[src/rtl/datapath_sequencer.sv]
// Multi-cycle instruction sequencer: FETCH/DECODE/EXECUTE/WRITEBACK control of
// pc, ir and the register-bank write strobe, with fetch timeout and halt handling.
module datapath_sequencer #(
  parameter int                      ADDRESS_SIZE  = 32,
  parameter logic [ADDRESS_SIZE-1:0] BOOT_ADDRESS  = ADDRESS_SIZE'(32'h1000),
  parameter int                      FETCH_TIMEOUT = 16
) (
  input  logic                    clk,
  input  logic                    reset,
  input  logic                    start,
  output logic                    imem_req,
  input  logic                    imem_ready,
  input  logic [ADDRESS_SIZE-1:0] imem_instruction,
  output logic [ADDRESS_SIZE-1:0] pc,
  output logic [ADDRESS_SIZE-1:0] ir,
  input  logic                    dec_halt,
  input  logic                    dec_illegal,
  input  logic                    dec_register_write,
  input  logic                    branch_taken,
  input  logic [ADDRESS_SIZE-1:0] branch_target,
  output logic                    register_write_en,
  output logic                    busy,
  output logic                    halted,
  output logic                    error,
  output logic [31:0]             retired
);

  localparam int CNT_W = $clog2(FETCH_TIMEOUT) + 1;
  localparam logic [CNT_W-1:0] WAIT_LAST = CNT_W'(FETCH_TIMEOUT - 1);

  typedef enum logic [2:0] {
    S_IDLE      = 3'd0,
    S_FETCH     = 3'd1,
    S_DECODE    = 3'd2,
    S_EXECUTE   = 3'd3,
    S_WRITEBACK = 3'd4,
    S_HALT      = 3'd5
  } state_e;

  state_e                  state_q, state_d;
  logic [ADDRESS_SIZE-1:0] pc_q, pc_d, ir_q, ir_d, tgt_q, tgt_d;
  logic [31:0]             ret_q, ret_d;
  logic [CNT_W-1:0]        wait_q, wait_d;
  logic                    bt_q, bt_d, err_q, err_d, rwe_d;
  logic                    req_q, busy_q, halted_q, rwe_q;

  // Next-state and datapath load decisions.
  always_comb begin
    state_d = state_q;
    pc_d    = pc_q;
    ir_d    = ir_q;
    ret_d   = ret_q;
    wait_d  = wait_q;
    bt_d    = bt_q;
    tgt_d   = tgt_q;
    err_d   = err_q;
    rwe_d   = 1'b0;
    case (state_q)
      S_IDLE: begin
        if (start) state_d = S_FETCH;
        else       state_d = S_IDLE;
      end
      S_FETCH: begin
        if (imem_ready) begin
          ir_d    = imem_instruction;
          wait_d  = '0;
          state_d = S_DECODE;
        end else if (wait_q == WAIT_LAST) begin
          wait_d  = '0;
          err_d   = 1'b1;
          state_d = S_HALT;
        end else begin
          wait_d  = wait_q + CNT_W'(1);
        end
      end
      S_DECODE: begin
        if (dec_illegal) begin
          err_d   = 1'b1;
          state_d = S_HALT;
        end else if (dec_halt) begin
          state_d = S_HALT;
        end else begin
          state_d = S_EXECUTE;
        end
      end
      S_EXECUTE: begin
        // A misaligned taken branch aborts before WRITEBACK, so pc/retired never move.
        bt_d  = branch_taken;
        tgt_d = branch_target;
        if (branch_taken && (branch_target[1:0] != 2'b00)) begin
          err_d   = 1'b1;
          state_d = S_HALT;
        end else begin
          rwe_d   = dec_register_write;
          state_d = S_WRITEBACK;
        end
      end
      S_WRITEBACK: begin
        if (bt_q) pc_d = tgt_q;
        else      pc_d = pc_q + ADDRESS_SIZE'(4);
        ret_d   = ret_q + 32'd1;
        state_d = S_FETCH;
      end
      S_HALT: begin
        state_d = S_HALT;
      end
      default: begin
        state_d = S_IDLE;
      end
    endcase
  end

  // State, datapath and status registers; status decoded from the next state.
  always_ff @(posedge clk or negedge reset) begin
    if (!reset) begin
      state_q  <= S_IDLE;
      pc_q     <= BOOT_ADDRESS;
      ir_q     <= '0;
      ret_q    <= 32'd0;
      wait_q   <= '0;
      bt_q     <= 1'b0;
      tgt_q    <= '0;
      err_q    <= 1'b0;
      req_q    <= 1'b0;
      busy_q   <= 1'b0;
      halted_q <= 1'b0;
      rwe_q    <= 1'b0;
    end else begin
      state_q  <= state_d;
      pc_q     <= pc_d;
      ir_q     <= ir_d;
      ret_q    <= ret_d;
      wait_q   <= wait_d;
      bt_q     <= bt_d;
      tgt_q    <= tgt_d;
      err_q    <= err_d;
      req_q    <= (state_d == S_FETCH);
      busy_q   <= (state_d == S_FETCH) || (state_d == S_DECODE) ||
                  (state_d == S_EXECUTE) || (state_d == S_WRITEBACK);
      halted_q <= (state_d == S_HALT);
      rwe_q    <= rwe_d;
    end
  end

  assign imem_req          = req_q;
  assign pc                = pc_q;
  assign ir                = ir_q;
  assign retired           = ret_q;
  assign register_write_en = rwe_q;
  assign busy              = busy_q;
  assign halted            = halted_q;
  assign error             = err_q;

endmodule

[config.mk]
export PLATFORM = ihp-sg13g2
export DESIGN_NAME = datapath_sequencer
export DESIGN_NICKNAME = d
export VERILOG_FILES = /design/src/rtl/datapath_sequencer.sv
export SDC_FILE = /design/constraint.sdc
export NUM_CORES = 1
export LEC_CHECK = 0
export ABC_AREA = 1
export BUFFER_PORTS_ARGS = -buffer_cell sg13g2_buf_1
export CORE_MARGIN = 17
export CORE_UTILIZATION = 57
export DETAILED_ROUTE_END_ITERATION = 8
export GPL_TIMING_DRIVEN = 0
export MAX_ROUTING_LAYER = Metal4
export PLACE_DENSITY = 0.92
export SYNTH_ARGS = -nofsm -noshare
export SYNTH_HDL_FRONTEND = slang
export SYNTH_SLANG_ARGS = --single-unit
[constraint.sdc]
create_clock -name clk -period 4.3 [get_ports clk]
set_clock_uncertainty 0.2 [all_clocks]
set_input_delay 0.215 -clock clk [delete_from_list [all_inputs] [get_ports clk]]
set_output_delay 0.215 -clock clk [all_outputs]
set_load 0.03 [all_outputs]
[ihp-sg13g2_excerpts/config.mk]
# Some lines of ihp-sg13g2/config.mk
# A value set with ?= is a default, which the design's own settings replace.
export DONT_USE_CELLS += \
sg13g2_lgcp_1 \
sg13g2_sighold \
sg13g2_slgcp_1 \
sg13g2_dfrbp_2
export IO_PLACER_V ?= Metal2
export IO_PLACER_H ?= Metal3
export CORE_MARGIN ?= 17.5
export PLACE_DENSITY ?= 0.65
export MIN_ROUTING_LAYER    ?= Metal2
export MAX_ROUTING_LAYER    ?= Metal5
[ihp-sg13g2_excerpts/tech.lef]
# Some lines of ihp-sg13g2/lef/sg13g2_tech.lef
LAYER Metal1
  TYPE ROUTING ;
  DIRECTION HORIZONTAL ;
  PITCH 0.42 ;
  WIDTH 0.16 ;
END Metal1
LAYER Metal2
  TYPE ROUTING ;
  DIRECTION VERTICAL ;
  PITCH 0.48 ;
  WIDTH 0.20 ;
END Metal2
LAYER Metal3
  TYPE ROUTING ;
  DIRECTION HORIZONTAL ;
  PITCH 0.42 ;
  WIDTH 0.20 ;
END Metal3
LAYER Metal4
  TYPE ROUTING ;
  DIRECTION VERTICAL ;
  PITCH 0.48 ;
  WIDTH 0.20 ;
END Metal4
LAYER Metal5
  TYPE ROUTING ;
  DIRECTION HORIZONTAL ;
  PITCH 0.42 ;
  WIDTH 0.20 ;
END Metal5
# Some lines of ihp-sg13g2/lef/sg13g2_stdcell.lef
SITE CoreSite
  CLASS CORE ;
  SIZE 0.48 BY 3.78 ;
END CoreSite
[ihp-sg13g2_excerpts/setRC.tcl]
# Some lines of ihp-sg13g2/setRC.tcl
# Resistance in kohm and capacitance in pF, per um of wire. Final timing uses extracted values instead.
set_layer_rc -layer Metal2 -resistance 2.53519E-03 -capacitance 1.69121E-04
set_layer_rc -layer Metal3 -resistance 1.54329E-03 -capacitance 1.82832E-04
set_layer_rc -layer Metal4 -resistance 6.31424E-04 -capacitance 1.66454E-04
set_layer_rc -layer Metal5 -resistance 6.84051E-04 -capacitance 8.57431E-05
set_wire_rc -signal -resistance 2.07259E-03 -capacitance 1.73072E-04
set_wire_rc -clock -resistance 2.48603E-03 -capacitance 1.44812E-04
[ihp-sg13g2_excerpts/cells.lib]
/* An excerpt, not the whole library; the values are those that the flow read. It holds, for a
   selection of cell families, the type with the most instances after synthesis of the first run.
   Some cells of the worst setup path after layout of the first run are included. Some of that
   path's arcs have their delay table, in full. Other cells, attributes and tables are omitted. */
/* ihp-sg13g2/lib/sg13g2_stdcell_typ_1p20V_25C.lib */
library (sg13g2_stdcell_typ_1p20V_25C) {
  delay_model : table_lookup;
  capacitive_load_unit (1,pf);
  leakage_power_unit : "1pW";
  time_unit : "1ns";
  voltage_unit : "1V";
  nom_temperature : 25;
  nom_voltage : 1.2;
  operating_conditions (sg13g2_stdcell_typ_1p20V_25C) {
    process : 1;
    temperature : 25;
    voltage : 1.2;
  }
  lu_table_template (TIMING_DELAY_7x7ds1) {
    variable_1 : input_net_transition;
    variable_2 : total_output_net_capacitance;
  }
  cell (sg13g2_dfrbpq_1) {
    area : 48.9888;
    cell_leakage_power : 510.516;
    pin (Q) {
      direction : "output";
      function : "IQ";
    }
    pin (CLK) {
      direction : "input";
      capacitance : 0.00276968;
    }
    pin (D) {
      direction : "input";
      capacitance : 0.00141962;
    }
    pin (RESET_B) {
      direction : "input";
      capacitance : 0.00508666;
    }
    ff (IQ,IQN) {
      clear : "RESET_B'";
      clocked_on : "CLK";
      next_state : "D";
    }
  }
  cell (sg13g2_inv_1) {
    area : 5.4432;
    cell_leakage_power : 63.0032;
    pin (Y) {
      direction : "output";
      function : "!(A)";
    }
    pin (A) {
      direction : "input";
      capacitance : 0.00286745;
    }
  }
  cell (sg13g2_mux2_1) {
    area : 18.144;
    cell_leakage_power : 246.339;
    pin (X) {
      direction : "output";
      function : "(!S*A0)+(S*A1)";
    }
    pin (A0) {
      direction : "input";
      capacitance : 0.00278055;
    }
    pin (A1) {
      direction : "input";
      capacitance : 0.00288461;
    }
    pin (S) {
      direction : "input";
      capacitance : 0.00505031;
    }
  }
  cell (sg13g2_nand2_1) {
    area : 7.2576;
    cell_leakage_power : 81.2456;
    pin (Y) {
      direction : "output";
      function : "!(A*B)";
    }
    pin (A) {
      direction : "input";
      capacitance : 0.00288593;
    }
    pin (B) {
      direction : "input";
      capacitance : 0.00297812;
    }
  }
  cell (sg13g2_nand4_1) {
    area : 10.8864;
    pin (Y) {
      direction : "output";
      function : "!(A*B*C*D)";
      timing () {
        related_pin : "A";
        timing_sense : negative_unate;
        timing_type : combinational;
        cell_fall (TIMING_DELAY_7x7ds1) {
          index_1 ("0.0186, 0.0966, 0.174, 0.3294, 0.6408, 1.263, 2.5074");
          index_2 ("0.001, 0.0234, 0.039, 0.0648, 0.108, 0.18, 0.3");
          values ( \
            "0.0571422, 0.23621, 0.358715, 0.560983, 0.899797, 1.46363, 2.40448", \
            "0.0832838, 0.269501, 0.392465, 0.595222, 0.934148, 1.49842, 2.43911", \
            "0.101703, 0.302745, 0.426483, 0.629321, 0.968394, 1.53301, 2.47339", \
            "0.128065, 0.362824, 0.492718, 0.69756, 1.03638, 1.60097, 2.54196", \
            "0.166688, 0.458366, 0.607765, 0.829731, 1.17673, 1.74079, 2.68016", \
            "0.222943, 0.598115, 0.783269, 1.04512, 1.43144, 2.02012, 2.9652", \
            "0.306275, 0.798252, 1.03454, 1.36326, 1.83016, 2.50546, 3.51282" \
          );
        }
      }
    }
    pin (A) {
      direction : "input";
      capacitance : 0.00287103;
    }
    pin (B) {
      direction : "input";
      capacitance : 0.00301034;
    }
    pin (C) {
      direction : "input";
      capacitance : 0.00302907;
    }
    pin (D) {
      direction : "input";
      capacitance : 0.00299934;
    }
  }
  cell (sg13g2_nor2_1) {
    area : 7.2576;
    cell_leakage_power : 82.9235;
    pin (Y) {
      direction : "output";
      function : "!(A+B)";
    }
    pin (A) {
      direction : "input";
      capacitance : 0.00304068;
    }
    pin (B) {
      direction : "input";
      capacitance : 0.00291906;
    }
  }
  cell (sg13g2_nor3_2) {
    area : 16.3296;
    pin (Y) {
      direction : "output";
      function : "!(A+B+C)";
      timing () {
        related_pin : "C";
        timing_sense : negative_unate;
        timing_type : combinational;
        cell_rise (TIMING_DELAY_7x7ds1) {
          index_1 ("0.0186, 0.0966, 0.174, 0.3294, 0.6408, 1.263, 2.5074");
          index_2 ("0.001, 0.0468, 0.078, 0.1296, 0.216, 0.36, 0.6");
          values ( \
            "0.0462979, 0.253526, 0.390759, 0.617562, 0.997037, 1.62928, 2.68308", \
            "0.0695274, 0.282839, 0.420789, 0.648393, 1.02916, 1.66096, 2.71514", \
            "0.0837911, 0.313448, 0.451341, 0.678827, 1.05892, 1.69223, 2.74592", \
            "0.103388, 0.372808, 0.514885, 0.74282, 1.1224, 1.75539, 2.80949", \
            "0.131708, 0.469908, 0.631673, 0.872589, 1.25616, 1.88833, 2.94145", \
            "0.171893, 0.606864, 0.806901, 1.08925, 1.50625, 2.1514, 3.20189", \
            "0.229713, 0.794729, 1.05377, 1.40776, 1.91268, 2.63493, 3.73142" \
          );
        }
      }
    }
    pin (A) {
      direction : "input";
      capacitance : 0.00575969;
    }
    pin (B) {
      direction : "input";
      capacitance : 0.0057518;
    }
    pin (C) {
      direction : "input";
      capacitance : 0.00557185;
    }
  }
}
# Word level (Yosys, flattened, before mapping)
# Index checks and enable logic that the tools add are counted.
[word_totals] ff_bits=142 in_bits=72 out_inout_bits=101 wordCells=56
[classes] add_sub_neg=3 eq_ne=15 mux=17 n_reduce_logical=9
[op_table] cell="$add 32x1->32 const B" count=1
[op_table] cell="$add 32x3->32 const B" count=1
[op_table] cell="$mux 32" count=1
[op_table] cell="$pmux 3 s6" count=1
[op_table] cell="$eq 3x2->1 const B" count=4
[op_table] cell="$eq 3x3->1 const B" count=4
[op_table] cell="$mux 3" count=4
[op_table] cell="$mux 5" count=2
[op_table] cell="$mux 1" count=8
[op_table] cell="$ne 2x2->1 const B" count=4
[op_table] cell="$eq 3x1->1 const B" count=2
[op_table] cell="$add 5x1->5 const B" count=1
[op_table] cell="$eq 5x4->1 const B" count=1
[op_table] cell="$reduce_and 5->1" count=1
[op_table] cell="$logic_not 3->1" count=1
[op_table] cell="$logic_or 1x1->1" count=3
[op_table] cell="$pmux 1 s3" count=1
[op_table] cell="$reduce_bool 3->1" count=1
[op_table] cell="$reduce_and 2->1" count=1
[op_table] cell="$reduce_bool 2->1" count=1
[op_table] cell="$logic_and 1x1->1" count=1

# Longest topological paths before layout
# Gate-level depths: netlist of the first run.
[depth] depth_word=8 mapped_depth=26 depth_no_buf=25

# Worst setup path after synthesis of the first run
# OpenSTA, ideal clock, no wires.
[synth_path] kind="reg2reg" from="reg state_q[1]" to="reg ret_q[24] (netlist: retired[24])" setup_ns=0.126 arrival_time_ns=2.485 required_time_ns=3.974 setup_slack_ns=1.489 path_stages_with_launch=27 path_buffers=1 period_less_slack_ns=2.811 path_cell_list="dfrbpq_1 nor2_1 nand2_1 buf_2 nor2_2 nand2b_1 nor2_1 nand2_1 nor2_1 nand2_1 nor2_1 nand2_1 nor2_1 nand2_1 nor2b_2 nand2_1 nor2b_1 nand2_1 nor2b_1 nand2_1 nor2b_1 nand2_1 nor2b_1 nand2_1 nor2b_1 nand2_1 xnor2_1"
[synth_lines] item="start, declared" line="40" rtl="state_e state_q, state_d;"
[synth_lines] item="start signal, assigned" line="129" rtl="state_q <= state_d;"
[synth_lines] item="end signal, assigned" line="132" rtl="ret_q <= ret_d;"
[synth_lines] item="end, declared" line="42" rtl="logic [31:0] ret_q, ret_d;"

# Worst setup path after layout of the first run
[layout_path] from="reg pc_q[2] (netlist: pc[2])" to="reg pc_q[31] (netlist: pc[31])"
[layout_between] elab_chain_cells=2
[layout_lines] item="start, declared" line="41" rtl="logic [ADDRESS_SIZE-1:0] pc_q, pc_d, ir_q, ir_d, tgt_q, tgt_d;"
[layout_lines] item="start signal, assigned" line="130" rtl="pc_q <= pc_d;"
[layout_lines] item="$add 32x3->32" line="100" rtl="else pc_d = pc_q + ADDRESS_SIZE'(4);"
[layout_lines] item="$mux 32" line="99" rtl="if (bt_q) pc_d = tgt_q;"
# Every way passes these cells.
# A chain may end at the register's enable or synchronous reset.

# Cells and area after synthesis of the first run, for the excerpt's cell types
[synth_cells_by_type] cell_type="dfrbpq_1" count=142 area_um2=6956.4
[synth_cells_by_type] cell_type="mux2_1" count=63 area_um2=1143.1
[synth_cells_by_type] cell_type="nand2_1" count=60 area_um2=435.5
[synth_cells_by_type] cell_type="inv_1" count=45 area_um2=244.9
[synth_cells_by_type] cell_type="nor2_1" count=34 area_um2=246.8
[synth_cells_by_type] cell_type="nand4_1" count=7 area_um2=76.2
[synth_cells_by_type] cell_type="nor3_2" count=5 area_um2=81.6
[synth_cells_by_type] cell_type="other types (21)" count=191 area_um2=1940.3
[synth_cells_by_type] cell_type="total" count=547 area_um2=11124.8

# Slew, load and delay along the final worst setup path of the first run
# Extracted parasitics: loads include the wires, and delays are computed at the effective capacitance, not at the whole load.
[layout_launch] kind="reg2reg" launch_clk_at_ns=0.3773
[layout_path_arcs] cell_type="dfrbpq_1" arc="CLK->Q" edges="rise->rise" input_wire_delay_ns=0.0000 in_slew_ns=0.0275 fanout=4 output_load_pF=0.0203 cell_delay_ns=0.2168
[layout_path_arcs] cell_type="nand3_1" arc="A->Y" edges="rise->fall" input_wire_delay_ns=0.0002 in_slew_ns=0.0898 fanout=4 output_load_pF=0.0168 cell_delay_ns=0.1706
[layout_path_arcs] cell_type="nor3_2" arc="C->Y" edges="fall->rise" input_wire_delay_ns=0.0001 in_slew_ns=0.1625 fanout=5 output_load_pF=0.0261 cell_delay_ns=0.2057
[layout_path_arcs] cell_type="nand4_1" arc="A->Y" edges="rise->fall" input_wire_delay_ns=0.0006 in_slew_ns=0.2043 fanout=4 output_load_pF=0.0247 cell_delay_ns=0.3244
[layout_path_arcs] cell_type="nor3_2" arc="C->Y" edges="fall->rise" input_wire_delay_ns=0.0002 in_slew_ns=0.3046 fanout=4 output_load_pF=0.0186 cell_delay_ns=0.2012
[layout_path_arcs] cell_type="nand4_1" arc="A->Y" edges="rise->fall" input_wire_delay_ns=0.0002 in_slew_ns=0.1810 fanout=5 output_load_pF=0.0248 cell_delay_ns=0.3162
[layout_path_arcs] cell_type="nor3_2" arc="C->Y" edges="fall->rise" input_wire_delay_ns=0.0006 in_slew_ns=0.3024 fanout=5 output_load_pF=0.0225 cell_delay_ns=0.2233
[layout_path_arcs] cell_type="nand4_1" arc="A->Y" edges="rise->fall" input_wire_delay_ns=0.0002 in_slew_ns=0.2044 fanout=5 output_load_pF=0.0272 cell_delay_ns=0.3450
[layout_path_arcs] cell_type="nor3_2" arc="C->Y" edges="fall->rise" input_wire_delay_ns=0.0003 in_slew_ns=0.3306 fanout=5 output_load_pF=0.0259 cell_delay_ns=0.2497
[layout_path_arcs] cell_type="nand4_1" arc="A->Y" edges="rise->fall" input_wire_delay_ns=0.0005 in_slew_ns=0.2292 fanout=4 output_load_pF=0.0228 cell_delay_ns=0.3183
[layout_path_arcs] cell_type="nor3_2" arc="C->Y" edges="fall->rise" input_wire_delay_ns=0.0004 in_slew_ns=0.2951 fanout=6 output_load_pF=0.0320 cell_delay_ns=0.2752
[layout_path_arcs] cell_type="nand3_1" arc="A->Y" edges="rise->fall" input_wire_delay_ns=0.0001 in_slew_ns=0.2615 fanout=2 output_load_pF=0.0132 cell_delay_ns=0.1999
[layout_path_arcs] cell_type="nand2b_2" arc="B->Y" edges="fall->rise" input_wire_delay_ns=0.0001 in_slew_ns=0.1642 fanout=1 output_load_pF=0.0053 cell_delay_ns=0.0570
[layout_path_arcs] cell_type="nand3_1" arc="A->Y" edges="rise->fall" input_wire_delay_ns=0.0000 in_slew_ns=0.0463 fanout=1 output_load_pF=0.0056 cell_delay_ns=0.0817
[layout_path_arcs] cell_type="nand2_1" arc="A->Y" edges="fall->rise" input_wire_delay_ns=0.0001 in_slew_ns=0.0882 fanout=1 output_load_pF=0.0030 cell_delay_ns=0.0489
[layout_capture] arrival_time_ns=3.6149 required_time_ns=4.3350 setup_slack_ns=0.7201

==> flow_metrics.py, run 1 <==
metrics = {
    "drt": {
        "route.detailed.drc": 0,
        "drt_iter0_drc": 352,
        "detail_route.wl_per_cell_um": 31.2,
        "num_vias": 5640,
        "postRouteAntennaNets": 0,
        "dr.pass1.iters": 5,
        "vias_per_cell": 6.32,
        "drt_wl_total_um": 27900,
    },
    "power_and_ir_drop": {
        "internal_power_uw": 4070,
        "p_leak_uw": 0.377,
        "seqPwrFrac_pct": 48.5,
        "power_density_nw_per_um2": 359,
        "p_switching_uw": 1460,
        "p_sw_share_pct": 26.4,
        "peakVddDrop_mv": 3.77,
        "p_clk_share_pct": 28.9,
        "pwr-share-comb_pct": 22.6,
    },
    "cts": {
        "clock_sinks": 142,
        "cts_tree": "built",
        "clkLatencyLatePin_ns": 0.38,
        "clk_pin_slew_ns": 0.03,
        "cts_inserted_buffers": 49,
        "cts_buffer_depth": 3,
        "root_buffer": "buf_8",
        "cts_max_level": 5,
        "cts_resized": 0,
    },
    "global_routing": {
        "grt-ovfl-total": 0,
        "use_metal3_pct": 16.4,
        "grt_use_metal4_pct": 0.988,
        "grt.busiest_layer": "Metal2",
        "grt_pass1_vias": 5747,
        "grt_first_pass_wirelength_um": 43100,
        "grtUsageTotal_pct": 17.3,
        "grtUsagemetal2_pct": 34.8,
        "grt_antenna_before_repair": 0,
        "grt_max_degree": 17,
    },
    "place": {
        "gp_congestion": 0.698,
        "placed_area_um2": 12700,
        "dp_hpwl_um": 18200,
        "io_buffers": 172,
    },
    "critical_path": {
        "timing.rr.start": "pc[2]$_DFFE_PN0P_",
        "critPathBufInv": 0,
        "startpoint": "pc[2]$_DFFE_PN0P_",
        "start_kind": "flip-flop",
        "crit_path_max_incr_delay_ns": 0.34,
        "crit_arrival_ns": 3.61,
        "reg2regPathDepth": 14,
        "crit_type": "reg -> reg",
        "crit_chain": "nand3_1 -> nor3_2 -> nand4_1 -> nor3_2 -> nand4_1 -> nor3_2 -> nand4_1 -> nor3_2 -> nand4_1 -> nor3_2 -> nand3_1 -> nand2b_2 -> nand3_1 -> nand2_1",
        "cpMaxStageDelayCell": "nand4_1",
        "cp_max_fo": 6,
        "cpLargestDelayFamily": "simple AND/OR/NAND/NOR gates",
        "required_ns": 4.34,
        "crit_top_cell": "nor3_2",
        "worstSetupEndpointType": "flip-flop",
        "crit_cells": 14,
    },
    "synth": {
        "synth_seq_cells": 142,
        "synth_warnings": 1,
        "yosysSeqAreaShare_pct": 62.5,
        "synth_top_area_share_pct": 62.5,
        "synth_most_common_cell": "dfrbpq_1",
        "synth_top_cells_by_count": "dfrbpq_1 (142), mux2_1 (63), nand2_1 (60)",
        "syn-instance-count": 547,
        "syn-cell-area_um2": 11100,
        "ys_top_cells_by_area": "dfrbpq_1 (63%), mux2_1 (10%), nand2_1 (3.9%)",
        "synth.distinct_cells": 28,
        "avgSynthCellArea_um2": 20.3,
        "syn_nets": 619,
        "ys.flop_type": "dfrbpq_1",
        "yosysTopAreaCell": "dfrbpq_1",
    },
    "layout": {
        "regArea_um2": 6960,
        "fin_util_pct": 81.3,
        "fillers": 605,
        "final_area_um2": 15400,
        "layout.nets": 953,
        "syn2layout_area_growth_pct": 38.4,
        "antenna_cells": 0,
        "multi_input_area_um2": 3770,
        "drive_above_1_share_pct": 6.72,
    },
    "die": {
        "io_pins": 173,
        "start_util_pct": 58.7,
        "rows": 36,
        "die_h_um": 174,
        "dieWidth_um": 174,
        "core_area_um2": 18900,
        "nWellTaps": 0,
        "dieArea_um2": 30200,
    },
    "run": {
        "cap_viol_max_count": 0,
    },
    "sta": {
        "max_freq_mhz": 279,
        "rsz0062_at_grt": "no",
        "final-setup-viol-count": 0,
        "slew-limit-headroom_pct": 85.2,
        "hold_violations": 0,
        "report.final.slew_viol_count": 0,
        "fin_crit_ns": 3.58,
        "tightest_slew_ns": 0.371,
        "fin_crit_sh_pct": 83.3,
        "whs_ns": 0.0157,
        "setup_tns_ns": 0,
        "drv_fanout": 1,
    },
    "run_status": {
        "violations": "max-fanout violations",
        "status": "complete, but fails checks",
    },
    "worst_hold_path": {
        "min_path_type": "in -> reg",
        "min_from": "dec_illegal",
        "whs_path_depth": 4,
    },
}
==> through the flow <==
stage | worst slack, ns | power (µW) | std cells
floorplan | 1.49 | 3430 | 547
global placement | 0.459 | 3780 | 719
detailed placement | 1.00 | 3840 | 760
CTS | 0.915 | 5490 | 893
global route | 0.374 | 5730 | 893
finish | 0.720 | 5530 | 893
==> layout by cell type (no fill, tap or decap) <==
| cell | synthesis | routed |
|---|---|---|
| dlygate4sd3_1 | 0 | 70 |
| a22oi_1 | 28 | 28 |
| nand2b_1 | 11 | 11 |
| nand4_1 | 7 | 7 |
| a21o_1 | 1 | 1 |
| a221oi_1 | 1 | 1 |
| nor2_1 | 34 | 34 |
| buf_1 | 17 | 230 |
| xnor2_1 | 19 | 19 |
| buf_2 | 1 | 1 |
| nor2b_2 | 1 | 1 |
| buf_4 | 1 | 1 |
| nand2_1 | 60 | 60 |
| inv_1 | 45 | 59 |
| nor2_2 | 1 | 1 |
| and2_1 | 4 | 4 |
| o21ai_1 | 24 | 24 |
| a21oi_1 | 15 | 15 |
| buf_16 | 0 | 16 |
| nor3_2 | 5 | 5 |
| nor4_1 | 5 | 5 |
| nand2b_2 | 1 | 1 |
| inv_2 | 1 | 1 |
| nor2b_1 | 18 | 18 |
| buf_8 | 0 | 33 |
| nor3_1 | 5 | 5 |
| mux2_1 | 63 | 63 |
| xor2_1 | 9 | 9 |
| nand3_1 | 27 | 27 |
| dfrbpq_1 | 142 | 142 |
| nand3b_1 | 1 | 1 |
==> layout make-up <==
cell class | instances | area share (%)
Clock inverter | 14 | 0.495
Sequential cell | 142 | 45.2
Multi-Input combinational cell | 340 | 24.5
Buffer | 19 | 0.955
Clock buffer | 49 | 9.77
Inverter | 46 | 1.64
Timing Repair Buffer | 283 | 17.5
==> flip-flops by register name (all words and copies together) (netlist names) <==
| name | cells |
|---|---|
| bt_q | 1 |
| busy | 1 |
| error | 1 |
| halted | 1 |
| imem_req | 1 |
| ir | 32 |
| pc | 32 |
| register_write_en | 1 |
| retired | 32 |
| state_q | 3 |
| tgt_q | 32 |
| wait_q | 5 |
==> path summary, 6_finish.rpt <==
| path | to | slack (ns) |
|---|---|---|
| hold reg to reg | retired[31]$_DFFE_PN0P_ | 0.08 |
| max in group asynchronous | pc[24]$_DFFE_PN0P_ | 3.02 |
| hold / removal | state_q[1]$_DFF_PN0_ | 0.02 |
| setup / recovery | pc[31]$_DFFE_PN0P_ | 0.72 |
| min in group asynchronous | retired[4]$_DFFE_PN0P_ | 0.18 |
| setup reg to reg | pc[31]$_DFFE_PN0P_ | 0.72 |
==> power by group through the flow <==
stage / clock, µW / sequential [µW] / combinational, µW
after detailed placement: 0 / 2670 / 1170
after global routing: 1670 / 2720 / 1330
after CTS: 1600 / 2670 / 1220
final: 1600 / 2690 / 1250
after global placement: 0 / 2670 / 1100
after floorplan: 0 / 2900 / 531
==> worst min-delay path: cells and delay by family <==
family / cells / cell delay [ns]
AOI/OAI and AO/OA: 1 / 0.10
and+or+nand+nor: 1 / 0.08
buffers and inverters: 2 / 0.14
==> logic make-up (layout without fill, tap and decap cells) <==
| logic type | Yosys count | count (layout) | share of synthesized area, % |
|---|---|---|---|
| AO/OA/AOI/OAI | 69 | 69 | 6.16 |
| XOR/XNOR | 28 | 28 | 3.65 |
| buffers and inverters | 65 | 411 | 3.59 |
| flip-flops | 142 | 142 | 62.5 |
| multiplexers | 63 | 63 | 10.3 |
| AND/OR/NAND/NOR | 180 | 180 | 13.8 |
==> what timing repair did <==
action | 4_1_cts | 5_1_grt
setup endpoints to repair | 0 | 0
hold buffers | 70 | 0
endpoints found under the hold margin | 72 | 0
setup buffers | 0 | 0
==> per-layer routing <==
| metal | routed length [µm] | up-vias |
|---|---|---|
| Metal5 | 0 | - |
| Metal4 | 1870 | 0 |
| Metal3 | 10700 | 266 |
| Metal2 | 15300 | 2709 |
| Metal1 | - | 2665 |
No activity file was read; power rests on OpenSTA's default activity.
==> inputs of run 2 (changes only) <==
--- a/config.mk
+++ b/config.mk
@@ -8,11 +8,11 @@
 export ABC_AREA = 1
 export BUFFER_PORTS_ARGS = -buffer_cell sg13g2_buf_1
 export CORE_MARGIN = 17
-export CORE_UTILIZATION = 57
+export CORE_UTILIZATION = 53
 export DETAILED_ROUTE_END_ITERATION = 8
 export GPL_TIMING_DRIVEN = 0
 export MAX_ROUTING_LAYER = Metal4
-export PLACE_DENSITY = 0.92
+export PLACE_DENSITY = 0.87
 export SYNTH_ARGS = -nofsm -noshare
 export SYNTH_HDL_FRONTEND = slang
 export SYNTH_SLANG_ARGS = --single-unit
==> constraint.sdc (replaced) <==
create_clock -name clk -period 3.5 [get_ports clk]
set_clock_uncertainty 0.2 [all_clocks]
set_input_delay 0.175 -clock clk [delete_from_list [all_inputs] [get_ports clk]]
set_output_delay 0.175 -clock clk [all_outputs]
set_load 0.03 [all_outputs]
==> flow_metrics.py, run 2 (synthesis results as in run 1) <==
metrics = {
    "critical_path": {
        "crit_type": "reg -> reg",
        "start_kind": "flip-flop",
        "required_ns": 3.54,
        "crit_cells": 17,
        "crit_arrival_ns": 3.30,
        "cpMaxStageDelayCell": "nand4_1",
        "crit_path_max_incr_delay_ns": 0.28,
        "r2r-end": "pc[31]$_DFFE_PN0P_",
        "timing.rr.start": "pc[3]$_DFFE_PN0P_",
        "cpLargestDelayFamily": "simple AND/OR/NAND/NOR gates",
        "worstSetupEndpointType": "flip-flop",
        "cp_max_fo": 6,
        "rrSetupSlack_ns": 0.25,
        "reg2regPathDepth": 17,
        "crit_chain": "nand3_1 -> nor3_2 -> nand4_1 -> nor3_2 -> nand4_1 -> buf_2 -> nor3_2 -> nand4_1 -> buf_4 -> nor3_2 -> nand4_1 -> buf_2 -> nor3_2 -> nand3_1 -> nand2b_2 -> nand3_1 -> nand2_1",
        "crit_top_cell": "nor3_2",
        "critPathBufInv": 3,
    },
    "worst_hold_path": {
        "min_path_type": "reg -> reg",
        "whs_path_depth": 1,
        "hold_end": "retired[31]$_DFFE_PN0P_",
        "min_from": "retired[31]$_DFFE_PN0P_",
    },
    "layout": {
        "mostFrequentLayoutCell": "buf_1",
        "fin_util_pct": 76.8,
        "antenna_cells": 0,
        "fillers": 747,
        "syn2layout_area_growth_pct": 39.4,
        "drive_above_1_share_pct": 7.42,
        "layout.nets": 963,
        "mostFrequentLayoutCells": "buf_1 (235), dfrbpq_1 (142), dlygate4sd3_1 (72)",
    },
    "run_status": {
        "status": "complete, but fails checks",
        "violations": "max-fanout violations",
    },
    "place": {
        "dp_slack_ns": 0.218,
        "gp_congestion": 0.704,
        "dp_hpwl_um": 18400,
        "io_buffers": 172,
    },
    "sta": {
        "report.final.slew_viol_count": 0,
        "slew-limit-headroom_pct": 84.7,
        "hold_violations": 0,
        "fin_crit_ns": 3.25,
        "tightest_slew_ns": 0.383,
        "whs_ns": 0.0841,
        "max_freq_mhz": 307,
        "layout_setup_ws_ns": 0.248,
        "setup_tns_ns": 0,
        "drv_fanout": 1,
        "final-setup-viol-count": 0,
        "fin_crit_sh_pct": 92.9,
    },
    "global_routing": {
        "grt_max_degree": 17,
        "grt_first_pass_wirelength_um": 41400,
        "grt_pass1_vias": 5608,
        "grt-ovfl-total": 0,
        "grtUsageTotal_pct": 15.9,
        "grt_antenna_before_repair": 0,
    },
    "drt": {
        "drt_wl_total_um": 27000,
        "drt_iter0_drc": 345,
        "vias_per_cell": 6.01,
        "postRouteAntennaNets": 0,
        "num_vias": 5423,
        "route.detailed.drc": 0,
        "dr.pass1.iters": 4,
        "detail_route.wl_per_cell_um": 29.9,
    },
    "die": {
        "dieArea_um2": 32000,
        "start_util_pct": 55.1,
        "core_area_um2": 20200,
        "nWellTaps": 0,
        "io_pins": 173,
        "rows": 37,
        "dieWidth_um": 179,
        "die_h_um": 179,
    },
    "cts": {
        "root_buffer": "buf_8",
        "cts_inserted_buffers": 49,
        "cts_buffer_depth": 3,
        "clk_pin_slew_ns": 0.02,
        "cts_tree": "built",
        "clkLatencyLatePin_ns": 0.38,
        "cts_max_level": 5,
        "clock_sinks": 142,
    },
    "power_and_ir_drop": {
        "peakVddDrop_mv": 13.8,
        "p_leak_uw": 0.438,
        "power_density_nw_per_um2": 436,
    },
    "run": {
        "cap_viol_max_count": 0,
    },
}
## run 2: area by class of cell
class / instances / area, µm² / share of cell area [%]
flip-flops and latches: 142 / 6960 / 44.8
multi-input cells: 340 / 3790 / 24.4
repair buffers: 293 / 2790 / 18.0
clock buffers: 49 / 1500 / 9.70
inverters: 46 / 252 / 1.63
plain buffers: 19 / 147 / 0.947
clock inverters: 14 / 76.2 / 0.491
## run 2: repair_timing
action                                  in CTS  in global routing
hold buffers                                72                  0
gates resized for setup                      0                  4
setup buffers                                0                  9
hold endpoints to repair                    77                  0
endpoints found under the setup margin       0                  9
## run 2: how the worst max path moves through the flow
stage / startpoint / end / slack (ns)
after floorplan: state_q[1]$_DFF_PN0_ / retired[24]$_DFFE_PN0P_ / 0.69
after global placement: reset / retired[12]$_DFFE_PN0P_ / -0.34
after detailed placement: state_q[1]$_DFF_PN0_ / retired[24]$_DFFE_PN0P_ / 0.22
after CTS: pc[3]$_DFFE_PN0P_ / pc[31]$_DFFE_PN0P_ / 0.06
after global routing: pc[2]$_DFFE_PN0P_ / pc[31]$_DFFE_PN0P_ / -0.05
final: pc[3]$_DFFE_PN0P_ / pc[31]$_DFFE_PN0P_ / 0.25
## run 2: through the flow
step / total power, µW / instances / area (µm²)
after detailed placement: 4730 / 759 / 12700
after floorplan: 4220 / 547 / 11100
after global routing: 7030 / 903 / 15500
final: 6770 / 903 / 15500
after global placement: 4650 / 719 / 12400
after CTS: 6740 / 894 / 15400
## run 2: where the power goes
group          internal (µW)  switching [µW]
combinational            609             902
clock                   1370             600
sequential              3030             263
total                   5010            1770
## run 2: per-layer routing
layer / vias to the layer above / wire length, µm / GRT usage (%) / part of all wire (%)
Metal2: 2558 / 15400 / 32.0 / 57
Metal1: 2688 / - / - / -
Metal5: - / 0 / - / 0
Metal4: 0 / 1220 / 0.352 / 4.5
Metal3: 177 / 10400 / 15.4 / 38
